==> src/rtl/accum_read_ctrl_if.sv <==
// ============================================================================
// Module   : accum_read_ctrl_if
// Brief    : Bus bundle between the accumulating read controller and its
//            address counter / synchronous memory.
// Revision : 1.0 - initial release
// ============================================================================
`default_nettype none

interface accum_read_ctrl_if #(
    parameter int DATA_W = 8,
    parameter int SUM_W  = 12
);
    logic              start;
    logic [3:0]        address_counter;
    logic [DATA_W-1:0] mem_data;
    logic              address_gen_enable;
    logic              counter_reset;
    logic [SUM_W-1:0]  sum;
    logic              busy;
    logic              done;

    // Master is the surrounding system (requester, counter, memory).
    modport master (
        output start,
        output address_counter,
        output mem_data,
        input  address_gen_enable,
        input  counter_reset,
        input  sum,
        input  busy,
        input  done
    );

    modport slave (
        input  start,
        input  address_counter,
        input  mem_data,
        output address_gen_enable,
        output counter_reset,
        output sum,
        output busy,
        output done
    );
endinterface

`default_nettype wire

==> src/rtl/accum_read_ctrl.sv <==
// ============================================================================
// Module   : accum_read_ctrl
// Brief    : Sweeps an external address counter 0..LAST_ADDR and sums the
//            one-cycle-latency memory read data into an accumulator.
// Revision : 1.0 - initial release
// ============================================================================
`default_nettype none

module accum_read_ctrl #(
    parameter int         DATA_W    = 8,
    parameter int         SUM_W     = 12,
    parameter logic [3:0] LAST_ADDR = 4'd10
) (
    input  wire logic           clk,
    input  wire logic           reset,
    accum_read_ctrl_if.slave    bus
);

    localparam logic [3:0] C_PARK_ADDR = 4'hF;

    if (SUM_W < DATA_W + 4) begin : g_sum_w_check
        $error("accum_read_ctrl: SUM_W must be at least DATA_W+4");
    end

    typedef enum logic [2:0] {
        S_IDLE  = 3'd0,
        S_CLEAR = 3'd1,
        S_RUN   = 3'd2,
        S_DRAIN = 3'd3,
        S_DONE  = 3'd4
    } state_t;

    // Async assert, sync release: the first edge after release sees IDLE.
    logic [1:0] r_rst_sync;
    logic       w_rst_n;

    always_ff @(posedge clk or negedge reset) begin
        if (!reset) begin
            r_rst_sync <= 2'b00;
        end else begin
            r_rst_sync <= {r_rst_sync[0], 1'b1};
        end
    end

    assign w_rst_n = r_rst_sync[1];

    state_t           r_state;
    state_t           w_state_next;
    logic             r_rd_valid;
    logic             w_rd_valid_next;
    logic [SUM_W-1:0] r_sum;
    logic [SUM_W-1:0] w_sum_next;
    logic [SUM_W-1:0] w_mem_ext;

    assign w_mem_ext = {{(SUM_W-DATA_W){1'b0}}, bus.mem_data};

    always_ff @(posedge clk or negedge w_rst_n) begin
        if (!w_rst_n) begin
            r_state    <= S_IDLE;
            r_rd_valid <= 1'b0;
            r_sum      <= '0;
        end else begin
            r_state    <= w_state_next;
            r_rd_valid <= w_rd_valid_next;
            r_sum      <= w_sum_next;
        end
    end

    always_comb begin
        w_state_next    = r_state;
        w_rd_valid_next = 1'b0;
        w_sum_next      = r_sum;

        // rd_valid marks the cycle whose mem_data belongs to a real address.
        if (r_rd_valid) begin
            w_sum_next = r_sum + w_mem_ext;
        end

        case (r_state)
            S_IDLE: begin
                if (bus.start) begin
                    w_state_next = S_CLEAR;
                end
            end
            S_CLEAR: begin
                w_sum_next   = '0;
                w_state_next = S_RUN;
            end
            S_RUN: begin
                w_rd_valid_next = (bus.address_counter != C_PARK_ADDR);
                if (bus.address_counter == LAST_ADDR) begin
                    w_state_next = S_DRAIN;
                end
            end
            S_DRAIN: begin
                w_state_next = S_DONE;
            end
            S_DONE: begin
                w_state_next = S_IDLE;
            end
            default: begin
                w_state_next = S_IDLE;
            end
        endcase
    end

    assign bus.address_gen_enable = (r_state == S_RUN) && (bus.address_counter != LAST_ADDR);
    assign bus.counter_reset      = (r_state == S_CLEAR);
    assign bus.busy               = (r_state != S_IDLE);
    assign bus.done               = (r_state == S_DONE);
    assign bus.sum                = r_sum;

endmodule

`default_nettype wire

==> src/flat_wrapper.sv <==
// flat-port wrapper written by rule: the top's interface ports become plain ports
module accum_read_ctrl_flat 
#(
    parameter int         DATA_W    = 8,
    parameter int         SUM_W     = 12,
    parameter logic [3:0] LAST_ADDR = 4'd10
)
  (clk, reset, bus_start, bus_address_counter, bus_mem_data, bus_address_gen_enable, bus_counter_reset, bus_sum, bus_busy, bus_done);
  accum_read_ctrl_if #(.DATA_W(DATA_W), .SUM_W(SUM_W)) bus_i ();
  input  wire logic clk;
  input  wire logic reset;
  input wire logic [$bits(bus_i.start)-1:0] bus_start;
  input wire logic [$bits(bus_i.address_counter)-1:0] bus_address_counter;
  input wire logic [$bits(bus_i.mem_data)-1:0] bus_mem_data;
  output wire logic [$bits(bus_i.address_gen_enable)-1:0] bus_address_gen_enable;
  output wire logic [$bits(bus_i.counter_reset)-1:0] bus_counter_reset;
  output wire logic [$bits(bus_i.sum)-1:0] bus_sum;
  output wire logic [$bits(bus_i.busy)-1:0] bus_busy;
  output wire logic [$bits(bus_i.done)-1:0] bus_done;
  assign bus_i.start = bus_start;
  assign bus_i.address_counter = bus_address_counter;
  assign bus_i.mem_data = bus_mem_data;
  assign bus_address_gen_enable = bus_i.address_gen_enable;
  assign bus_counter_reset = bus_i.counter_reset;
  assign bus_sum = bus_i.sum;
  assign bus_busy = bus_i.busy;
  assign bus_done = bus_i.done;
  accum_read_ctrl #(.DATA_W(DATA_W), .SUM_W(SUM_W), .LAST_ADDR(LAST_ADDR)) u_core (.clk(clk), .reset(reset), .bus(bus_i));
endmodule
==> config.mk <==
export PLATFORM = ihp-sg13g2
export DESIGN_NAME = accum_read_ctrl_flat
export DESIGN_NICKNAME = d
export VERILOG_FILES = /design/src/rtl/accum_read_ctrl_if.sv /design/src/rtl/accum_read_ctrl.sv /design/src/flat_wrapper.sv
export SDC_FILE = /design/constraint.sdc
export NUM_CORES = 1
export LEC_CHECK = 0
export BUFFER_PORTS_ARGS = -buffer_cell sg13g2_buf_2
export CAP_MARGIN = 30
export CORE_ASPECT_RATIO = 1.25
export CORE_MARGIN = 25
export CORE_UTILIZATION = 30
export CTS_CLUSTER_DIAMETER = 40
export CTS_CLUSTER_SIZE = 8
export DETAILED_ROUTE_END_ITERATION = 16
export PLACE_DENSITY = 0.61
export REMOVE_ABC_BUFFERS = 1
export SYNTH_ARGS = -nofsm -noshare
export SYNTH_HDL_FRONTEND = slang
export SYNTH_SLANG_ARGS = --single-unit
==> constraint.sdc <==
create_clock -name clk -period 2.6 [get_ports clk]
set_clock_uncertainty 0.2 [all_clocks]
set_input_delay 0 -clock clk [delete_from_list [all_inputs] [get_ports clk]]
set_output_delay 0 -clock clk [all_outputs]
set_load 0.02 [all_outputs]
==> results of run 1 <==
## sequential cells by signal, summed over array words and instances, names as in the netlist
signal / flops
u_core.r_rd_valid: 1
u_core.r_rst_sync: 2
u_core.r_state: 3
u_core.bus.sum: 12
## layer usage
metal / vias up / wire length [um] / global-route usage [%]
Metal2: 494 / 2280 / 8.62
Metal1: 627 / - / -
Metal5: - / 0 / 0
Metal4: 0 / 66 / 0
Metal3: 21 / 2110 / 6.18
## where the power goes
group,switching (mW),internal (mW)
registers,0.0677,0.498
logic,0.249,0.199
clock network,0.0700,0.0730
## synth_stat cells
| cell type | number | share of area (%) |
|---|---|---|
| nand4_1 | 9 | 4.6 |
| nor2_1 | 15 | 5.1 |
| nand3_1 | 10 | 4.3 |
| or2_1 | 3 | 1.3 |
| a21oi_1 | 10 | 4.3 |
| mux2_1 | 4 | 3.4 |
| nand2b_1 | 2 | 0.85 |
| o21ai_1 | 8 | 3.4 |
| nand3b_1 | 2 | 1.2 |
| xor2_1 | 3 | 2.0 |
| buf_4 | 1 | 0.68 |
| nor2b_1 | 3 | 1.3 |
| inv_1 | 9 | 2.3 |
| tiehi | 1 | 0.34 |
| nor3_1 | 6 | 2.6 |
| and2_1 | 9 | 3.8 |
| and3_1 | 2 | 1.2 |
| dfrbpq_1 | 18 | 41 |
| buf_2 | 2 | 0.85 |
| or3_1 | 3 | 1.8 |
| xnor2_1 | 4 | 2.7 |
| or3_2 | 1 | 0.68 |
| a21o_1 | 6 | 3.6 |
| buf_1 | 1 | 0.34 |
| a221oi_1 | 4 | 2.7 |
| nand2_1 | 10 | 3.4 |
## final cells by class
type,count,area (um2),area share [%]
tie,1,7.26,0.268
multi-input combinational,114,1150,42.5
clock inverter,2,10.9,0.401
clock buffer,5,72.6,2.68
timing repair buffer,49,537,19.8
inverter,9,49.0,1.81
sequential,18,882,32.5
## critical path, delay by kind of cell
kind                   cells  cell delay (ns)
muxes                      1             0.17
and+or+nand+nor            1             0.11
buffers and inverters      2             0.44
AOI/OAI and AO/OA          4             0.84
## cell families after synthesis
logic type	Yosys count	share of synthesized area (%)
AOI/OAI and AO/OA	28	14.0
xor gates and xnor gates	7	4.77
buffers and inverters	13	4.17
DFF	18	41.4
muxes	4	3.40
other	1	0.340
and+or+nand+nor	75	32.0
## final timing paths
| check | slack, ns | end | depth (start not counted) |
|---|---|---|---|
| max in group asynchronous | 1.72 | u_core.r_state[1] | 1 |
| worst max register to register | 0.92 | u_core.bus.sum[11] | 6 |
| worst max-delay path | 0.91 | u_core.bus.sum[11] | 8 |
| worst min register to register | 0.12 | u_core.r_state[2] | 1 |
| worst min-delay path | 0.09 | bus_address_gen_enable | 4 |
| min in group asynchronous | 0.14 | u_core.r_rst_sync[0] | 2 |
## metrics by stage
| stage | area, um2 | instances | setup slack, ns | hold WS (ns) |
|---|---|---|---|---|
| final | 2710 | 198 | 0.914 | 0.0915 |
| after global routing | 2710 | 198 | 0.764 | 0.114 |
| after CTS | 2710 | 198 | 0.925 | 0.0964 |
| after detailed placement | 2400 | 177 | 0.915 | -0.0265 |
| after global placement | 2400 | 177 | 0.963 | -0.0276 |
| after floorplan | 2090 | 142 | 1.04 | -0.103 |
==> summary.md, run 1 <==
| Metric | Value |
|---|---|
| Final setup TNS | `0 ns` |
| Power per cell area | `between 400 and 500 mW/mm2` |
| Row Count | `24` |
| Filler cells | `around 440` |
| DRC errors left | `0` |
| I/O pins | `31` |
| Final hold viol count | `0` |
| Crit path kind | `input port to flip-flop` |
| GPL Wtd Cong | `between 0.4 and 0.5` |
| Clock Sinks | `18` |
| Final net count | `about 210` |
| Initial antenna violation count | `0` |
| P&R area growth vs syn | `27.2%` |
| Slew headroom | `between 80% and 90%` |
| Slew Limit Fails | `0` |
| CP Launch Point | `bus_mem_data[0]` |
| GRT Residual Overflow | `0` |
| First-pass iteration count of the detailed router | `4` |
| Slowest-stage cell, CP | `dlygate4sd3_1` |
| First-pass GRT wire length | `7.36 mm` |
| Slew @ Worst Pin | `0.309 ns` |
| Hold Crit Start | `bus_address_counter[0]` |
| Final setup viols | `0` |
| Root buf cell | `buf_4` |
| Final Cycle Share | `between 60 and 70%` |
| WL per Instance | `22.5 um` |
| Layout cell share with drive strength beyond 1 | `18.2%` |
| Fmax achieved | `between 500 and 600 MHz` |
| Synth Instances | `approximately 150` |
| CTS resizes | `0` |
| Most frequent cells in the layout | `buf_2, dfrbpq_1, nor2_1` |
| Average size of a mapped cell | `~15 um2` |
| Tapcells | `0` |
| Chip width | `approximately 130 um` |
| Die Height | `about 140 um` |
| Iter 0 DRT Violations | `108` |
| # diodes | `0` |
| Min-delay worst type | `input port to output pin` |
| RR Startpoint | `u_core.bus.sum[0]` |
| Starting Density | `about a third` |
| Number of synthesis warnings | `1` |
| RSZ-0062 raised after global routing | `false` |
| Worst-skew pair later-pin latency | `0.19 ns` |
| Via Count | `between 1000 and 1500` |
| Largest net degree at the start of global routing | `9` |
| CP Data Required Time | `between 2 and 2.5 ns` |
| Worst-path cell chain | `dlygate4sd3_1, buf_2, nand3_1, a221oi_1, a221oi_1, a21o_1, a21oi_1, mux2_1` |
| CTS tree | `done` |
| Post-synthesis cell type count | `26` |
| Setup crit end kind | `flip-flop` |
| Die Area | `~0.018 mm2` |
| Critical Path Max Stage Delay | `around 0.35 ns` |
| Register area share after synthesis | `a little over 40%` |
| CTS Hold Bufs | `14` |
| Cell Area, Synth | `about 0.0021 mm2` |
| DRT antenna net count | `0` |
| Final Critical Period | `approximately 1.7 ns` |
| Maximum VDD drop | `a little under 4 mV` |
| Most common cell after layout, fill and taps aside | `buf_2` |
| Outcome | `finished, final reports clean` |
| CTS buffer count | `5` |
| Post-DP HPWL | `~3.5 mm` |
| CP arrival | `1.56 ns` |
| Maximum net fanout on the critical path | `5` |
| Pwr Total | `between 1 and 1.5 mW` |
| Number of global-route vias before repair | `about 1200` |
| # H-tree levels | `2` |
| Max-fanout violation count | `0` |
| Static leakage | `roughly 270 nW` |
| Core area | `approximately 0.0068 mm2` |
| Setup bufs post-CTS | `0` |
| Startpoint Class | `input port` |
| Most frequent cell on the critical path | `a221oi_1` |
| Port bufs | `30` |
| Synth Register Bits | `18` |
| CTS max path bufs | `2` |
| Via density per instance | `between 5 and 6` |
| Total detailed-routing wirelength | `around 4.5 mm` |
| Fin util | `between 30 and 40%` |
| GRT Util Overall | `3.64%` |
| Max-cap violations | `0` |
| Clk pin slew, worst setup/hold paths | `roughly 0.040 ns` |
No activity file was read; power rests on OpenSTA's default activity.
==> run 2: changes to the inputs <==
Clock period 2.6 ns to 1.6 ns, I/O delays scaled along.
==> summary.md, run 2 (synthesis gave the netlist of run 1 again) <==
| Metric | Value |
|---|---|
| Starting Density | `approximately a third` |
| Min-delay worst type | `input port to output pin` |
| Die Height | `~140 um` |
| Max-cap violations | `0` |
| WL per Instance | `between 20 and 25 um` |
| Slew @ Worst Pin | `between 0.2 and 0.3 ns` |
| Final hold viol count | `0` |
| Number of global-route vias before repair | `roughly 1200` |
| CP Data Required Time | `around 1.5 ns` |
| Final setup TNS | `0 ns` |
| Max-fanout violation count | `0` |
| Maximum net fanout on the critical path | `4` |
| DRC errors left | `0` |
| DRT antenna net count | `0` |
| Root buf cell | `buf_4` |
| Crit path kind | `input port to flip-flop` |
| Post-DP HPWL | `approximately 3.6 mm` |
| Initial antenna violation count | `0` |
| Core area | `slightly below 0.007 mm2` |
| Metal2 Wirelength | `~2.5 mm` |
| Fmax achieved | `roughly 650 MHz` |
| Maximum VDD drop | `between 4 and 5 mV` |
| # diodes | `0` |
| Slew headroom | `between 80 and 90%` |
| Chip width | `~130 um` |
| # H-tree levels | `2` |
| Layout cell share with drive strength beyond 1 | `roughly 18%` |
| Metal3 WL | `2.19 mm` |
| Final Critical Period | `~1.5 ns` |
| Metal4 wire length | `~110 um` |
| Setup crit end kind | `flip-flop` |
| Die Area | `between 0.015 and 0.02 mm2` |
| P&R area growth vs syn | `31.5%` |
| First-pass iteration count of the detailed router | `4` |
| Worst-skew pair later-pin latency | `roughly 0.18 ns` |
| DP Area | `roughly 0.0025 mm2` |
| GRT Util Overall | `3.78%` |
| I/O pins | `31` |
| Fin util | `between 40% and 50%` |
| Outcome | `finished, final reports clean` |
| Final net count | `roughly 220` |
| Most common cell after layout, fill and taps aside | `buf_2` |
| CP arrival | `1.41 ns` |
| Via Count | `between 1000 and 1500` |
| Static leakage | `261 nW` |
| Clk pin slew, worst setup/hold paths | `0.04 ns` |
| Largest net degree at the start of global routing | `9` |
| Via density per instance | `approximately 5.6` |
| GPL Wtd Cong | `between 0.4 and 0.5` |
| GRT Residual Overflow | `0` |
| Final hold slack | `0.0830 ns` |
| Port bufs | `30` |
| Tapcells | `0` |
| CTS max path bufs | `2` |
| Iter 0 DRT Violations | `about 60` |
| Final setup viols | `0` |
| CTS tree | `done` |
| Final Cycle Share | `approximately 96%` |
| Row Count | `24` |
| First-pass GRT wire length | `7.83 mm` |
| Most frequent cells in the layout | `buf_2, dfrbpq_1, buf_1` |
| Number of flip-flops in the largest register | `12` |
| Clock Sinks | `18` |
| CTS buffer count | `5` |
| RSZ-0062 raised after global routing | `true` |
| Slew Limit Fails | `0` |
| Power per cell area | `around 690 mW/mm2` |
| Post-layout instance area | `approximately 0.0028 mm2` |
| Startpoint Class | `input port` |
| Total detailed-routing wirelength | `~4.8 mm` |
run 2: metal layers:
metal	global-route usage (%)	part of all wire [%]
Metal5	0	0
Metal4	0	2.3
Metal3	6.34	45
Metal2	9.02	52
run 2: final timing paths:
check | startpoint | end | slack, ns | cells past startpoint
max | bus_mem_data[0] | u_core.bus.sum[7] | 0.07 | 9
min | bus_address_counter[2] | bus_address_gen_enable | 0.08 | 4
max reg2reg | u_core.bus.sum[1] | u_core.bus.sum[7] | 0.10 | 7
min in group asynchronous | reset | u_core.r_rst_sync[0] | 0.15 | 2
min reg2reg | u_core.r_state[1] | u_core.r_state[2] | 0.11 | 1
max in group asynchronous | u_core.r_rst_sync[1] | u_core.r_rd_valid | 0.72 | 1
run 2: power by group:
group | internal, mW | switching [mW]
sequential | 0.809 | 0.106
clock | 0.119 | 0.110
combinational | 0.353 | 0.432
run 2: timing repair:
item / in CTS / in global routing
setup endpoints to repair: 0 / 4
resized for setup: 0 / 2
endpoints found under the hold margin: 15 / 0
hold buffers: 14 / 0
setup buffers: 0 / 3
run 2: critical path, stage by stage:
cell and delay (ns):
dlygate4sd3_1 0.34, buf_2 0.09, nand3_1 0.10, a221oi_1 0.19, a221oi_1 0.19, buf_1 0.12
or3_1 0.14, a21oi_2 0.08, mux2_1 0.16
run 2: area by class of cell:
class | count | area [um2]
fill | 442 | 3990
multi-input combinational | 114 | 1160
sequential | 18 | 882
timing repair buffer | 60 | 617
clock buffer | 5 | 72.6
inverter | 9 | 49.0
clock inverter | 2 | 10.9
tie | 1 | 7.26
run 2: metrics by stage:
stage,power [mW],setup WS [ns],std cells
floorplan,1.37,0.0418,142
global placement,1.65,0.149,185
detailed placement,1.66,0.128,185
CTS,1.93,0.0727,206
global route,2.08,-0.0200,209
finish,1.93,0.0650,209
==> run 3: changes to the inputs <==
Settings changed: CORE_ASPECT_RATIO 1.25 to default, CORE_UTILIZATION 30 to 50, PLACE_DENSITY 0.61 to 0.87.
==> summary.md, run 3 (synthesis gave the netlist of run 1 again) <==
| Metric | Value |
|---|---|
| Port bufs | `30` |
| GRT Residual Overflow | `0` |
| Final hold slack | `between 0.004 and 0.005 ns` |
| Maximum net fanout on the critical path | `4` |
| Power per cell area | `about 680 mW/mm2` |
| Chip width | `roughly 120 um` |
| Clk pin slew, worst setup/hold paths | `0.06 ns` |
| Number of flip-flops in the largest register | `12` |
| Worst-skew pair later-pin latency | `~0.20 ns` |
| CTS buffer count | `5` |
| Initial antenna violation count | `0` |
| Setup crit end kind | `flip-flop` |
| Max-fanout violation count | `0` |
| Hold depth | `0` |
| CP Launch Point | `bus_mem_data[0]` |
| First-pass iteration count of the detailed router | `4` |
| Register Area | `885 um2` |
| CP arrival | `1.46 ns` |
| Iter 0 DRT Violations | `155` |
| Total detailed-routing wirelength | `around 5 mm` |
| Crit path kind | `input port to flip-flop` |
| Capture point of the worst path | `u_core.bus.sum[10]` |
| Reg2Reg Depth | `6` |
| Min-delay worst type | `flip-flop to flip-flop` |
| Number of global-route vias before repair | `approximately 1200` |
| Max-cap violations | `0` |
| CP Data Required Time | `about 1.5 ns` |
| Slew @ Worst Pin | `between 0.2 and 0.25 ns` |
| Final net count | `220` |
| Area of the multi-input gates | `0.00115 mm2` |
| I/O pins | `31` |
| Slew Limit Fails | `0` |
| Final Cycle Share | `~98%` |
| Final setup viols | `0` |
| Pwr Total | `around 1.9 mW` |
| Most common cell after layout, fill and taps aside | `buf_2` |
| CTS max path bufs | `2` |
| Most frequent cells in the layout | `buf_2, dfrbpq_1, nor2_1` |
| # H-tree levels | `2` |
| Final Critical Period | `1.57 ns` |
| Startpoint Class | `input port` |
| DRC errors left | `0` |
| Die Area | `roughly 0.013 mm2` |
| Starting Density | `between 50% and 60%` |
| Clock Sinks | `18` |
| RR Startpoint | `u_core.bus.sum[1]` |
| Outcome | `finished, final reports clean` |
| Post-DP HPWL | `3.72 mm` |
| Maximum VDD drop | `8.81 mV` |
| Filler cells | `between 150 and 200` |
| GRT Util Overall | `under 10%` |
| P&R area growth vs syn | `28.4%` |
| Layout cell share with drive strength beyond 1 | `approximately a fifth` |
| Fmax achieved | `~640 MHz` |
| GPL Wtd Cong | `0.487` |
| Row Count | `16` |
| RR Endpoint | `u_core.bus.sum[10]` |
| Final hold viol count | `0` |
| Slew headroom | `roughly nine tenths` |
| First-pass GRT wire length | `between 7 and 8 mm` |
| R2r setup slk | `0.06 ns` |
| Via Count | `roughly 1300` |
| CTS tree | `done` |
| Largest net degree at the start of global routing | `9` |
| Tapcells | `0` |
| Die Height | `approximately 120 um` |
| DRT antenna net count | `0` |
| Static leakage | `90.4 nW` |
| Core area | `between 0.003 and 0.004 mm2` |
| Via density per instance | `between 6 and 7` |
| Root buf cell | `buf_2` |
| # diodes | `0` |
| WL per Instance | `between 20 and 25 um` |
## run 3: changes by cell type in the layout (fill, tap and decap cells not counted), moves of 2 or more
cell and delta:
a21oi_2 -2, buf_1 -4, buf_4 -4, buf_2 +5, dfrbpq_2 +2, a21oi_1 +2
dfrbpq_1 -2
## run 3: area by class of cell
cell class                 count  area share, %
multi-input combinational    114           42.1
clock buffer                   5           1.66
inverter                       9           1.79
timing repair buffer          56           21.4
tie                            1          0.265
clock inverter                 2          0.398
sequential                    18           32.3
## run 3: how the worst min path moves through the flow
stage | from | slack [ns] | endpoint
floorplan | reset | -0.10 | u_core.r_rst_sync[0]
global placement | reset | -0.03 | u_core.r_rst_sync[1]
detailed placement | reset | -0.03 | u_core.r_rst_sync[0]
CTS | u_core.r_rst_sync[0] | 0.009 | u_core.r_rst_sync[1]
global route | u_core.r_rst_sync[0] | 0.02 | u_core.r_rst_sync[1]
finish | u_core.r_rst_sync[0] | 0.004 | u_core.r_rst_sync[1]
## run 3: routing by layer
layer	GRT usage [%]	wire length (um)
Metal5	0	0
Metal4	0.169	385
Metal3	7.88	2150
Metal2	13.6	2450
## run 3: critical path, cell delays in order
cell	delay, ns
dlygate4sd3_1	0.36
buf_2	0.10
nand3_1	0.12
a221oi_1	0.23
a221oi_1	0.19
a21o_1	0.19
a21oi_1	0.10
mux2_1	0.18
## run 3: through the flow
| stage | setup TNS, ns | instances | setup WS [ns] | area (um2) | util (%) |
|---|---|---|---|---|---|
| 6_report | 0 | 205 | 0.0299 | 2740 | 69.9 |
| 5_1_grt | -0.00966 | 205 | -0.00966 | 2740 | 69.9 |
| 3_3_place_gp | 0 | 182 | 0.160 | 2440 | 62.2 |
| 2_1_floorplan | 0 | 142 | 0.0418 | 2090 | - |
| 3_5_place_dp | 0 | 182 | 0.105 | 2440 | 62.2 |
| 4_1_cts | 0 | 202 | 0.0600 | 2710 | 69.0 |
## run 3: power breakdown
part | total [mW] | internal [mW] | switching, mW
clock network | 0.173 | 0.0660 | 0.107
registers | 0.923 | 0.809 | 0.114
logic | 0.777 | 0.346 | 0.431
## run 3: timing repair
| item | CTS | global route |
|---|---|---|
| gates resized for setup | 0 | 2 |
| hold endpoints to repair | 13 | 0 |
| endpoints found under the setup margin | 0 | 6 |
| setup buffers | 0 | 3 |
| hold buffers | 13 | 0 |
